### config.mk
export PLATFORM = ihp-sg13g2
export DESIGN_NAME = alu_result_display
export DESIGN_NICKNAME = d
export VERILOG_FILES = /design/src/rtl/alu_display_pkg.sv /design/src/rtl/bcd_to_7seg.sv /design/src/rtl/alu_result_display.sv
export SDC_FILE = /design/constraint.sdc
export NUM_CORES = 1
export LEC_CHECK = 0
export ABC_AREA = 1
export BUFFER_PORTS_ARGS = -buffer_cell sg13g2_buf_2
export CORE_MARGIN = 17
export CORE_UTILIZATION = 60
export CTS_BUF_LIST = sg13g2_buf_4
export DETAILED_ROUTE_END_ITERATION = 8
export MAX_ROUTING_LAYER = Metal4
export PLACE_DENSITY_LB_ADDON = 0.3
export SLEW_MARGIN = 15
export SYNTH_ARGS = -nofsm -noshare
export SYNTH_HDL_FRONTEND = slang
export SYNTH_SLANG_ARGS = --single-unit
### constraint.sdc
create_clock -name clk -period 2.15 [get_ports clk]
set_input_delay 0.215 -clock clk [delete_from_list [all_inputs] [get_ports clk]]
set_output_delay 0.215 -clock clk [all_outputs]
set_load 0.01 [all_outputs]
### src/rtl/alu_display_pkg.sv
// Shared types and constants for the ALU result display.
// Digit codes carry a decimal value or one of two special glyphs.
package alu_display_pkg;

    typedef enum logic [1:0] {
        IDLE,
        SHIFT,
        DONE
    } state_e;

    localparam logic [6:0] SEG_BLANK = 7'h7F;
    localparam logic [6:0] SEG_MINUS = 7'h3F;

    // Bit 4 set marks a non-numeric glyph; bits 3:0 hold 0-9 otherwise.
    typedef logic [4:0] digit_t;

    localparam digit_t DIG_BLANK = 5'h10;
    localparam digit_t DIG_MINUS = 5'h11;

    function automatic digit_t dig_num(input logic [3:0] n);
        return {1'b0, n};
    endfunction

endpackage

### src/rtl/bcd_to_7seg.sv
// Digit code to active-low segment pattern {g,f,e,d,c,b,a}.
// Unused codes render as blank.
import alu_display_pkg::*;

module bcd_to_7seg (
    input  digit_t     code_i,
    output logic [6:0] seg_o
);

    always_comb begin
        seg_o = SEG_BLANK;
        case (code_i)
            5'h00:     seg_o = 7'h40;
            5'h01:     seg_o = 7'h79;
            5'h02:     seg_o = 7'h24;
            5'h03:     seg_o = 7'h30;
            5'h04:     seg_o = 7'h19;
            5'h05:     seg_o = 7'h12;
            5'h06:     seg_o = 7'h02;
            5'h07:     seg_o = 7'h78;
            5'h08:     seg_o = 7'h00;
            5'h09:     seg_o = 7'h10;
            DIG_MINUS: seg_o = SEG_MINUS;
            default:   seg_o = SEG_BLANK;
        endcase
    end

endmodule

### src/rtl/alu_result_display.sv
// Captures an ALU result, converts it to BCD by double-dabble and
// scans it onto four multiplexed active-low 7-segment digits.
import alu_display_pkg::*;

module alu_result_display #(
    parameter int REFRESH_DIV = 50000
) (
    input  logic       clk,
    input  logic       rst,
    input  logic       load,
    input  logic       signed_en,
    input  logic [7:0] result,
    input  logic [3:0] flags_in,
    output logic [6:0] seg,
    output logic [3:0] an,
    output logic [3:0] flags_led,
    output logic       busy,
    output logic       done
);

    localparam int RW = (REFRESH_DIV > 2) ? $clog2(REFRESH_DIV) : 1;
    localparam logic [RW-1:0] R_LAST = RW'(REFRESH_DIV - 1);

    state_e      state_q;
    logic [2:0]  cnt_q;
    logic [11:0] bcd_q;
    logic [11:0] bcd_d;
    logic [11:0] adj;
    logic [7:0]  mag_q;
    logic [7:0]  mag_d;
    logic [7:0]  mag_cap;
    logic [3:0]  r4;
    logic        neg_q;
    logic [3:0]  flags_q;
    logic        busy_q;
    logic        done_q;
    digit_t      disp_q [4];

    logic [3:0]  hund;
    logic [3:0]  tens;
    logic [3:0]  ones;

    logic [RW-1:0] rcnt_q;
    logic [1:0]    idx_q;
    logic [6:0]    seg_q;
    logic [3:0]    an_q;
    digit_t        cur_dig;
    logic [6:0]    seg_mux;

    // Signed mode shows the low nibble as two's complement; -8 maps to 8.
    always_comb begin
        r4      = result[3:0];
        mag_cap = result;
        if (signed_en) begin
            mag_cap = {4'd0, r4[3] ? (4'd0 - r4) : r4};
        end
    end

    always_comb begin
        adj = bcd_q;
        for (int i = 0; i < 3; i++) begin
            if (bcd_q[4*i +: 4] >= 4'd5) begin
                adj[4*i +: 4] = bcd_q[4*i +: 4] + 4'd3;
            end
        end
        {bcd_d, mag_d} = {adj, mag_q} << 1;
    end

    assign hund = bcd_q[11:8];
    assign tens = bcd_q[7:4];
    assign ones = bcd_q[3:0];

    always_ff @(posedge clk) begin
        if (rst) begin
            state_q   <= IDLE;
            cnt_q     <= '0;
            bcd_q     <= '0;
            mag_q     <= '0;
            neg_q     <= 1'b0;
            flags_q   <= '0;
            busy_q    <= 1'b0;
            done_q    <= 1'b0;
            disp_q[3] <= DIG_BLANK;
            disp_q[2] <= DIG_BLANK;
            disp_q[1] <= DIG_BLANK;
            disp_q[0] <= dig_num(4'd0);
        end else begin
            unique case (state_q)
                IDLE: begin
                    if (load) begin
                        flags_q <= flags_in;
                        mag_q   <= mag_cap;
                        neg_q   <= signed_en & result[3];
                        bcd_q   <= '0;
                        cnt_q   <= '0;
                        busy_q  <= 1'b1;
                        state_q <= SHIFT;
                    end
                end
                SHIFT: begin
                    bcd_q <= bcd_d;
                    mag_q <= mag_d;
                    cnt_q <= cnt_q + 3'd1;
                    if (cnt_q == 3'd7) begin
                        done_q  <= 1'b1;
                        state_q <= DONE;
                    end
                end
                DONE: begin
                    disp_q[3] <= neg_q ? DIG_MINUS : DIG_BLANK;
                    disp_q[2] <= (hund == 4'd0) ? DIG_BLANK : dig_num(hund);
                    disp_q[1] <= (hund == 4'd0 && tens == 4'd0)
                                 ? DIG_BLANK : dig_num(tens);
                    disp_q[0] <= dig_num(ones);
                    done_q    <= 1'b0;
                    busy_q    <= 1'b0;
                    state_q   <= IDLE;
                end
                default: begin
                    state_q <= IDLE;
                end
            endcase
        end
    end

    assign cur_dig = disp_q[idx_q];

    bcd_to_7seg u_seg (
        .code_i (cur_dig),
        .seg_o  (seg_mux)
    );

    // Slot shown on a wrap is the current index; the index then advances.
    always_ff @(posedge clk) begin
        if (rst) begin
            rcnt_q <= '0;
            idx_q  <= '0;
            seg_q  <= SEG_BLANK;
            an_q   <= 4'hF;
        end else if (rcnt_q == R_LAST) begin
            rcnt_q <= '0;
            idx_q  <= idx_q + 2'd1;
            seg_q  <= seg_mux;
            an_q   <= ~(4'b0001 << idx_q);
        end else begin
            rcnt_q <= rcnt_q + 1'b1;
        end
    end

    assign seg       = seg_q;
    assign an        = an_q;
    assign flags_led = flags_q;
    assign busy      = busy_q;
    assign done      = done_q;

endmodule

---- After elaboration in Yosys (flattened, before gate mapping) ----
Memory sizes are Yosys's and may differ from the RTL's. A register that Yosys moved wholly into a read port is not among the register bits.
Cells that the tools add are included.
word-level totals
  register bits ........................... 54
  bits in latches ......................... 0
  RAM bits ................................ 20
  memory bits (read-only) ................. 224
  bits of input ports ..................... 16
  output and inout port bits .............. 17
  logic and storage cells ................. 81
  memories kept ........................... 2
cells by class
  $add $sub $neg .......................... 7
  $mul .................................... 0
  div/mod/pow operators ................... 0
  magnitude comparators ................... 3
  eq/ne operators ......................... 6
  shift-type cells ........................ 1
  muxes and demuxes ....................... 32
  bitwise logic cells ..................... 6
  reductions and logical operators ........ 13
memories
  name              words  width  read ports  clocked after memory_dff  write ports  RTL line                  source
  (name not given)  32     7      1           1                         0            bcd_to_7seg.sv:12         case (code_i)
  disp_q            4      5      1           1                         4            alu_result_display.sv:37  digit_t disp_q [4];
operator list
  cell                                                  count
  two-way mux 5 bit                                     6
  one-hot mux 12 bit (2 select lines)                   1
  adder 16 x 1 -> 16 bit (second input constant)        1
  == test 16 bit (second input constant)                1
  two-way mux 8 bit                                     2
  one-hot mux 8 bit (2 select lines)                    1
  >= comparator 4 x 3 -> 1 bit (second input constant)  3
  two-way mux 12 bit                                    1
  two-way mux 4 bit                                     3
  AND reduction 2 bit                                   5
  adder 4 x 2 -> 4 bit (second input constant)          2
  zero test 4 bit                                       2
  two-way mux 1 bit                                     8
  two-way mux 2 bit                                     4
  two-way mux 3 bit                                     2
  one-hot mux 3 bit (2 select lines)                    1
  nonzero test 2 bit                                    3
  inequality test 2 bit (second input constant)         2
  inverter 4 bit                                        1
  bitwise OR 1 bit                                      4
  one-hot mux 1 bit (2 select lines)                    2
  one-hot mux 2 bit (2 select lines)                    1
  << shifter 1 x 2 -> 4 bit (first input constant)      1
  subtractor 1 x 4 -> 4 bit (first input constant)      1
  other kinds (10)                                      10

---- Logic depth before layout (Yosys ltp) ----
Gate-level depths: netlist of run 1.
  depth after elaboration ................. 5
  mapped depth ............................ 10

---- By module ----
From an unflattened synthesis of run 1, not the netlist that was laid out.
unflattened totals
  cells, all modules ...................... 447
  area, all modules ....................... 6,849.0 um^2
modules (own cells, without submodules)
  module              times used  cells an instance  area an instance (um^2)
  alu_result_display  1           420                6,613.1
  bcd_to_7seg         1           27                 235.9

---- Worst setup path after synthesis of run 1 ----
Ideal clock, no wire load.
  path type ............................... register -> register
  from .................................... register rcnt_q[0]
  to ...................................... register rcnt_q[15]
  arrival ................................. 1,205 ps
  required time ........................... 2,030 ps
  path slack .............................. 826 ps
  cell stages (with the launch flop) ...... 10
  buffers on the path ..................... 0
  period minus slack after synthesis ...... 1,324 ps
  cell sequence ........................... dfrbpq_1 > nand2_2 > nor3_2 > nand4_1 > nor3_2 > nand4_1 > nor3_2 > nand2_2 > nand2b_2 > nor2b_2
between the ends
  word-level cells in the longest chain between the ends .. 2
ends and longest elaborated chain
  element                                                                         RTL line                   source
  start, declared                                                                 alu_result_display.sv:43   logic [RW-1:0] rcnt_q;
  start signal, assigned                                                          alu_result_display.sv:146  rcnt_q <= rcnt_q + 1'b1;
  parallel branches: the longest is 2 deep, another holds adder 16 x 1 -> 16 bit  n/a
Several ways; the timed one is not identified.
A chain may end at the register's enable or synchronous reset.

---- Worst setup path after layout of run 1 ----
Same ends and word-level chain as after synthesis.

==> results of run 1 <==
[metal layers]
metal   GRT usage [%]  up-vias
Metal5              -        -
Metal4          0.234        0
Metal3           11.8      107
Metal2           22.0     1430
Metal1              -     1723
[kinds of logic after synthesis]
family	synth area share, %
compound gates	15.5
xor+xnor	0.212
buf+inv	7.56
flops	55.9
other cells	0.106
simple gates	20.7
[stage by stage]
step / area, sq um / power [uW] / worst slack [ns]
2_1_floorplan: 7400 / 2050 / 0.826
3_3_place_gp: 7720 / 2080 / 0.669
3_5_place_dp: 7720 / 2090 / 0.601
4_1_cts: 7970 / 2680 / 0.585
5_1_grt: 7970 / 2760 / 0.324
6_report: 7970 / 2670 / 0.576
[layout make-up]
type | instances | area, sq um
Fill cell | 511 | 2850
Clock buffer | 17 | 247
Inverter | 79 | 430
Multi-Input combinational cell | 280 | 2490
Tie cell | 78 | 566
Timing Repair Buffer | 48 | 408
Clock inverter | 2 | 10.9
Sequential cell | 78 | 3820
[cell usage after synthesis (3+ instances only)]
cell / number / area, sq um
a21o_1: 5 / 63.5
a21oi_1: 44 / 399
a22oi_1: 18 / 195
buf_1: 12 / 87.1
dfrbpq_1: 78 / 3820
inv_1: 79 / 430
nand2_1: 56 / 406
nand2b_1: 5 / 45.4
nand3_1: 12 / 109
nand3b_1: 3 / 38.1
nand4_1: 9 / 98.0
nor2_1: 47 / 341
nor2b_1: 3 / 27.2
nor3_1: 21 / 191
nor3_2: 3 / 49.0
o21ai_1: 41 / 372
[power by group through the flow]
stage | Combinational, uW | Clock [uW] | Sequential, uW
after global placement | 96.6 | 0 | 1980
after global routing | 116 | 681 | 1960
final | 102 | 601 | 1960
after CTS | 100 | 619 | 1960
after detailed placement | 100 | 0 | 1990
after floorplan | 63.9 | 0 | 1980
[placed cells by master, fill, tap and decap left out, types with 9 or more instances in the layout]
master / Yosys / routed
a21oi_1: 44 / 44
a22oi_1: 18 / 18
buf_1: 12 / 15
buf_2: 0 / 33
buf_4: 0 / 17
dfrbpq_1: 78 / 78
inv_1: 79 / 81
nand2_1: 56 / 56
nand3_1: 12 / 12
nand4_1: 9 / 9
nor2_1: 47 / 47
nor3_1: 21 / 21
o21ai_1: 41 / 41
tiehi: 1 / 78
[final timing paths]
check | slack [ns] | to | startpoint
min reg2reg | 0.28 | rcnt_q[0] | rcnt_q[0]
min | 0.09 | flags_led[2] | flags_in[2]
max reg2reg | 0.58 | rcnt_q[15] | rcnt_q[0]
max | 0.58 | rcnt_q[15] | rcnt_q[0]
[sequential cells by signal, summed over array words and instances (netlist names), named ones only]
| signal | cells |
|---|---|
| busy | 1 |
| done | 1 |
| idx_q | 2 |
| seg | 7 |
| neg_q | 1 |
| bcd_q | 12 |
| an | 4 |
| mag_q | 8 |
| flags_led | 4 |
| state_q | 2 |
| disp_q | 15 |
| rcnt_q | 16 |
| cnt_q | 3 |
[worst register-to-register path: cells and delay by family (launching register included)]
family / cells / stage delay [ns]
simple gates: 9 / 1.25
flops: 1 / 0.21
==> results.toml, run 1 <==
[final_layout]
antenna_cells = 0
final_core_util_pct = 73.7
fin_nets = 598
syn_to_final_growth_pct = 16.6
stdcell_count = 582
layout-drive-gt1-share_pct = 9.97

[setup_path]
crit_path_top_delay_cell = "nand4_1"
path_cells = "nand2_2 > nor3_2 > nand4_1 > nor3_2 > nand4_1 > nor3_2 > nand2_2 > nand2b_2 > nor2b_2"
cp.arrival_ns = 1.74
path_max_fanout = 5
max_stage_delay_ns = 0.24
path_buf_inv = 0
crit_path_end_kind = "flip-flop"
critPathMostFrequentCell = "nor3_2"
cp_data_required_time_ns = 2.32
crit_type = "flip-flop to flip-flop"
cp_num_cells = 9
crit_family = "simple AND/OR/NAND/NOR gates"
reg2reg_depth = 9
startpoint_type = "flip-flop"

[clocking]
cts_setup_buffers = 0
cts_tree = "done"
cts-root-buf = "buf_4"
cts_buffer_depth = 2
clock_latency_ns = 0.28
clk_pin_slew_worst_paths_ns = 0.05
cts_resized = 0
cts_sinks = 78
cts_buffers = 17
h-tree-depth = 4
holdBufCountCts = 0

[pwr]
power_leakage_uw = 0.208
power.density_nw_per_um2 = 334
max-vdd-ir-drop_v = 0.00333
p_int_uw = 2270
p_sw_uw = 391
seqPwrFrac_pct = 73.6
clock_power_share_pct = 22.5
comb_power_share_pct = 3.8
p_sw_share_pct = 14.7

[place]
routabilityCongestion = 0.623
dpl.hpwl_um = 8860
dp_cells = 563
port_buffers = 32

[floorplanning]
ioPinCount = 33
fp.dieH_um = 141
row_count = 27
die-area_sq_um = 19800
die_x_um = 141
start_util_pct = 63.1
core_area_sq_um = 10800
tap_cells = 0

[grt]
grt.total_usage_pct = 11.4
overflow = 0
grt_pass1_vias = 3193
grt_max_degree = 17
antenna_found_initial = 0
grt_pass1_wl_um = 18600

[sta]
fin_crit_sh_pct = 73.2
whs_ns = 0.0884
slew_viol_final = 0
slew_headroom_pct = 86.3
finalSetupViolCount = 0
skew_ns = 0.00520
finalCriticalPeriod_ns = 1.57
fmax_ghz = 0.635
fin_tns_setup_ns = 0
drv_fanout = 1
rsz0062_at_grt = "no"
worst-slew-pin-transition_ns = 0.344
hold_viol_final = 0

[drt]
wl_metal3_um = 4510
drc = 0
metal2_length_um = 6120
routed_wl_um = 11200
vias_per_cell = 5.60
via_count = 3260
metal4_length_um = 547
drt_iter0_markers = 179
firstDrtPassIters = 5
drtAntennaViolNets = 0
highest_layer = "Metal4"
wl_per_cell_um = 19.2

[yosys]
yosys_warnings = 1
syn_area_per_cell_sq_um = 15.2
ys_ff_latch = 78
seq_area_frac_synth_pct = 55.9
netlist_instances = 450
synth_flop_cell = "dfrbpq_1"
synth_area_sq_um = 6840
ys_types = 26

[worst_hold_path]
min_path_cells = 3
hp-class = "input pin to flip-flop"

[run_status]
violations = "max-fanout violations"
status = "complete, but fails checks"

[job]
cap_violations = 0
No activity file was read; power rests on OpenSTA's default activity.
==> run 2: changes to the inputs <==
ABC_AREA = 0   (was 1)
CORE_UTILIZATION = 55   (was 60)
clock period = 1.3 ns   (was 2.15 ns; I/O delays follow)
==> run 2 against run 1 <==
- die area rose by 9.2%
- highest routed layer unchanged
- largest cell class unchanged
- critical path depth is 2 lower
- cell count down 2.4%
- synthesized area grew 2.8%
- clock skew increased by 0.0049 ns
- total power increased by 66%
- sequential share of layout area decreased by 1.8 points
- the flow still finishes with violations (max-fanout violations)
- synthesized cell count is 7.1% lower
==> results.toml, run 2 <==
[floorplanning]
fp.dieH_um = 147
ioPinCount = 33
core_area_sq_um = 12300
tap_cells = 0
die_x_um = 147
die-area_sq_um = 21600
row_count = 29
start_util_pct = 57.1

[yosys]
seq_area_frac_synth_pct = 54.4
ys_types = 35
synth_largest_area_cell = "dfrbpq_1"
yosys_warnings = 1
synth_area_sq_um = 7030
yosysTopAreaCellShare_pct = 54.4
synthTopCellsByCount = "78 x dfrbpq_1, 64 x nand2_1, 54 x nor2_1, 38 x a21oi_1, 22 x a22oi_1"
netlist_instances = 418
synth_most_common_cell = "dfrbpq_1"
syn_area_per_cell_sq_um = 16.8
ys_ff_latch = 78
yosys-top-cells-area = "dfrbpq_1 54%, nand2_1 6.6%, nor2_1 5.6%, a21oi_1 4.9%, a22oi_1 3.4%"
synth_flop_cell = "dfrbpq_1"

[setup_path]
path_buf_inv = 2
cp_data_required_time_ns = 1.47
max_stage_delay_ns = 0.23
crit_path_top_delay_cell = "dfrbpq_2"
crit_path_end_kind = "flip-flop"
cp.arrival_ns = 1.40
startpoint_type = "flip-flop"
path_max_fanout = 6
crit_family = "buffers and inverters"
path_cells = "mux2_1 > a22oi_1 > buf_2 > buf_1 > or3_2 > and4_1 > o21ai_1"
crit_type = "flip-flop to flip-flop"

[grt]
busiest_layer = "Metal2"
grtUsagemetal4_pct = 0.0639
grt.metal3_usage_pct = 10.7
grt_pass1_vias = 3188
grt.total_usage_pct = 10.0
use_metal2_pct = 19.2
grt_pass1_wl_um = 18400
antenna_found_initial = 0
grt_max_degree = 17
overflow = 0

[sta]
fmax_ghz = 0.810
whs_ns = 0.0246
drv_fanout = 1
slew_viol_final = 0
finalCriticalPeriod_ns = 1.23
worst-slew-pin-transition_ns = 0.410
skew_ns = 0.0101
fin_crit_sh_pct = 94.9
slew_headroom_pct = 83.6
finalSetupViolCount = 0
hold_viol_final = 0

[final_layout]
regArea_sq_um = 3820
reg.largest.list = "rcnt_q x16, disp_q x15, bcd_q x12"
fill_cells = 611
final_common_cell = "tiehi"
fin_nets = 584
multi_input_area_sq_um = 2900
largest_register_ffs = 16
top_register = "rcnt_q"
mostFrequentLayoutCells = "78 x tiehi, 77 x dfrbpq_1, 64 x nand2_1"
final_core_util_pct = 67.4
layout-drive-gt1-share_pct = 12.1
syn_to_final_growth_pct = 18.0
antenna_cells = 0

[run_status]
violations = "max-fanout violations"
status = "complete, but fails checks"

[clocking]
h-tree-depth = 4
clock_latency_ns = 0.29
cts_sinks = 78
cts_buffer_depth = 2
cts-root-buf = "buf_4"
cts_tree = "done"
clk_pin_slew_worst_paths_ns = 0.05
cts_buffers = 17

[drt]
firstDrtPassIters = 4
via_count = 3138
vias_per_cell = 5.52
wl_per_cell_um = 19.3
routed_wl_um = 11000
drt_iter0_markers = 227
drtAntennaViolNets = 0
drc = 0

[place]
dpl.hpwl_um = 8270
routabilityCongestion = 0.622
port_buffers = 32

[pwr]
max-vdd-ir-drop_v = 0.0145
power.density_nw_per_um2 = 533
power_leakage_uw = 0.287
total_power_uw = 4420

[job]
cap_violations = 0

[worst_hold_path]
hp-class = "input pin to flip-flop"
## run 2: cell count changes in the layout (fill, tap and decap cells not counted), moves of 4 or more
cell,delta
nand2_1,+8
buf_1,+18
inv_1,-64
mux2_1,+5
xor2_1,+8
nand3_1,+4
buf_2,+8
a22oi_1,+4
nor2_1,+7
a21oi_1,-6
nor3_1,-12
xnor2_1,+12
o21ai_1,-21
## run 2: routing by layer
metal,wire [um],part of all wire (%)
Metal2,6160,56
Metal3,4430,40
Metal4,372,3.4
Metal5,0,0
## run 2: logic make-up (layout without fill, tap and decap cells)
| group | after synthesis | in the layout | synth area share, % |
|---|---|---|---|
| buf+inv | 38 | 111 | 4.67 |
| simple gates | 186 | 186 | 22.2 |
| other cells | 1 | 78 | 0.103 |
| flops | 78 | 78 | 54.4 |
| xor+xnor | 21 | 21 | 4.34 |
| compound gates | 87 | 87 | 12.2 |
| mux | 7 | 7 | 2.12 |
## run 2: area by class of cell
type	instances	area share (%)
Multi-Input combinational cell	301	35.0
Sequential cell	78	46.1
Tie cell	78	6.82
Timing Repair Buffer	77	8.05
Clock buffer	17	2.97
Clock inverter	2	0.131
Inverter	15	0.984
## run 2: worst paths after layout
kind / slack (ns) / start / to / cells after the start
worst max-delay path: 0.07 / flip-flop / seg[6] / 7
worst min-delay path: 0.02 / flags_in[3] / flags_led[3] / 3
worst max register to register: 0.07 / flip-flop / seg[6] / 7
worst min register to register: 0.30 / done / done / 2
## run 2: timing repair
item                                    CTS  global route
setup buffers                             6             5
endpoints found under the setup margin    2            28
hold buffers                              0             2
gates resized for setup                   0             7
endpoints found under the hold margin     0             2
pin swaps                                 3             6
## run 2: report_power, final
part	internal [uW]	switching, uW
Sequential	3220	15.0
Combinational	61.4	108
Clock	481	536
## run 2: tightest hold or removal path, cell delays in order
cell and delay, ns:
buf_2 0.06, nand2_1 0.03, a21oi_1 0.05
## run 2: metrics by stage
stage | cell area, sq um | worst slack, ns | TNS (ns) | instances
after floorplan | 7590 | 0.146 | 0 | 495
after global placement | 7890 | 0.0781 | 0 | 536
after detailed placement | 7890 | -0.00396 | -0.00418 | 536
after CTS | 8200 | 0.0282 | 0 | 561
after global routing | 8300 | -0.00551 | -0.0106 | 568
final | 8300 | 0.0659 | 0 | 568
==> run 3: changes to the inputs <==
CORE_UTILIZATION = 60   (was 55)
HOLD_SLACK_MARGIN = 0.12   (was unset)
clock period = 1.5 ns   (was 1.3 ns; I/O delays follow)
==> run 3 against run 2 <==
- the flow still finishes with violations (max-fanout violations)
- wire length increased by 0.92%
- worst hold slack improved by 0.12 ns
- maximum frequency decreased by 8.7%
- total power decreased by 13%
- clock-buffer cell count unchanged
- via count increased by 2.5%
- cell count decreased by 0.70%
- sequential share of layout area about the same
- core utilization increased by 5.5 points
- sequential power decreased by 13%
- clock skew decreased by 0.0028 ns
- critical path type unchanged
- highest routed layer unchanged
==> results.toml, run 3 (synthesis gave the netlist of run 2 again) <==
[drt]
drc = 0
wl_per_cell_um = 19.6
metal2_length_um = 6330
drt_iter0_markers = 230
drtAntennaViolNets = 0
routed_wl_um = 11100
wl_metal3_um = 4300
firstDrtPassIters = 4
metal4_length_um = 431
vias_per_cell = 5.70
via_count = 3215

[sta]
whs_ns = 0.143
skew_ns = 0.00726
finalCriticalPeriod_ns = 1.35
worst-slew-pin-transition_ns = 0.413
fmax_ghz = 0.739
hold_viol_final = 0
rsz0062_at_grt = "no"
fin_crit_sh_pct = 90.2
slew_viol_final = 0
slew_headroom_pct = 83.5
finalSetupViolCount = 0
fin_tns_setup_ns = 0
drv_fanout = 1

[grt]
antenna_found_initial = 0
grt.metal3_usage_pct = 10.7
busiest_layer = "Metal2"
grt.total_usage_pct = 11.1
grt_pass1_wl_um = 18700
grt_pass1_vias = 3173
grtUsagemetal4_pct = 0.0692
use_metal2_pct = 22.5
overflow = 0
grt_max_degree = 17

[clocking]
cts_buffers = 17
cts_sinks = 78
cts_buffer_depth = 2
clock_latency_ns = 0.28
clk_pin_slew_worst_paths_ns = 0.04
cts_tree = "done"
h-tree-depth = 4
cts-root-buf = "buf_4"

[floorplanning]
die_x_um = 142
ioPinCount = 33
fp.dieH_um = 142
tap_cells = 0
start_util_pct = 61.8
row_count = 28
core_area_sq_um = 11400
die-area_sq_um = 20200

[setup_path]
cp.arrival_ns = 1.49
startpoint_type = "flip-flop"
path_max_fanout = 7
r2r_end = "seg[3]"
crit_path_end_kind = "flip-flop"
crit_type = "flip-flop to flip-flop"
endpoint = "seg[3]"
cp_data_required_time_ns = 1.64
reg2reg_depth = 5
r2r_slack_ns = 0.15

[run_status]
violations = "max-fanout violations"
status = "complete, but fails checks"

[final_layout]
syn_to_final_growth_pct = 18.0
layout-drive-gt1-share_pct = 10.1
antenna_cells = 0
mostFrequentLayoutCells = "78 x dfrbpq_1, 78 x tiehi, 64 x nand2_1"
regArea_sq_um = 3820
top_register = "rcnt_q"
multi_input_area_sq_um = 2870
fin_nets = 580
fill_cells = 541
reg.largest.list = "rcnt_q x16, disp_q x15, bcd_q x12"
largest_register_ffs = 16

[place]
routabilityCongestion = 0.613
port_buffers = 32
dpl.hpwl_um = 8310

[pwr]
power_leakage_uw = 0.228
max-vdd-ir-drop_v = 0.00543
power.density_nw_per_um2 = 462

[job]
cap_violations = 0

[worst_hold_path]
hp-class = "input pin to flip-flop"
==> run 3: cell types whose count changed in the layout (fill, tap and decap cells not counted), sizes merged <==
cell / before / now
buf: 92 / 79
dlygate4sd3: 2 / 11
==> run 3: per-layer routing <==
layer   up-vias  share of wire, %
Metal1     1711                 -
Metal2     1422                57
Metal3       82                39
Metal4        0               3.9
Metal5        -                 0
==> run 3: how the worst min path moves through the flow <==
stage | cells past startpoint | startpoint | slack [ns] | end
5_1_grt | 4 | signed_en | 0.14 | mag_q[6]
6_report | 4 | signed_en | 0.14 | mag_q[6]
2_1_floorplan | 2 | flags_in[0] | 0.26 | flags_led[0]
3_5_place_dp | 2 | seg[2] | 0.29 | seg[2]
4_1_cts | 4 | load | 0.13 | busy
3_3_place_gp | 2 | mag_q[2] | 0.28 | mag_q[2]
==> run 3: stage by stage <==
step           area (sq um)  total power [uW]  util [%]  setup WS [ns]  instances
6_report               8290              3830      72.9          0.148        564
5_1_grt                8290              3950      72.9        0.00769        564
4_1_cts                8260              3840      72.6         0.0590        561
3_5_place_dp           7840              2980      68.9         0.0667        532
3_3_place_gp           7840              2970      68.9          0.180        532
2_1_floorplan          7590              2930         -          0.346        495
==> run 3: cell type report <==
class	count	share of cell area, %
Clock buffer	17	2.98
Clock inverter	2	0.131
Inverter	15	0.984
Multi-Input combinational cell	301	34.7
Sequential cell	78	46.1
Tie cell	78	6.83
Timing Repair Buffer	73	8.36
==> run 3: what timing repair did <==
action / CTS / global route
endpoints found under the setup margin: 0 / 1
setup buffers: 0 / 2
hold buffers: 10 / 1
gates resized for setup: 0 / 0
endpoints found under the hold margin: 10 / 1
==> run 3: report_power, final <==
part / total, uW / switching [uW] / internal (uW)
Combinational: 159 / 97.6 / 61.4
Clock: 862 / 445 / 416
Sequential: 2810 / 13.8 / 2790
==> run 3: worst max-delay path: stages (launching register included) <==
cell and delay [ns]:
dfrbpq_1 0.30, mux2_1 0.22, a22oi_1 0.18, buf_1 0.19, mux2_1 0.19, a221oi_1 0.14
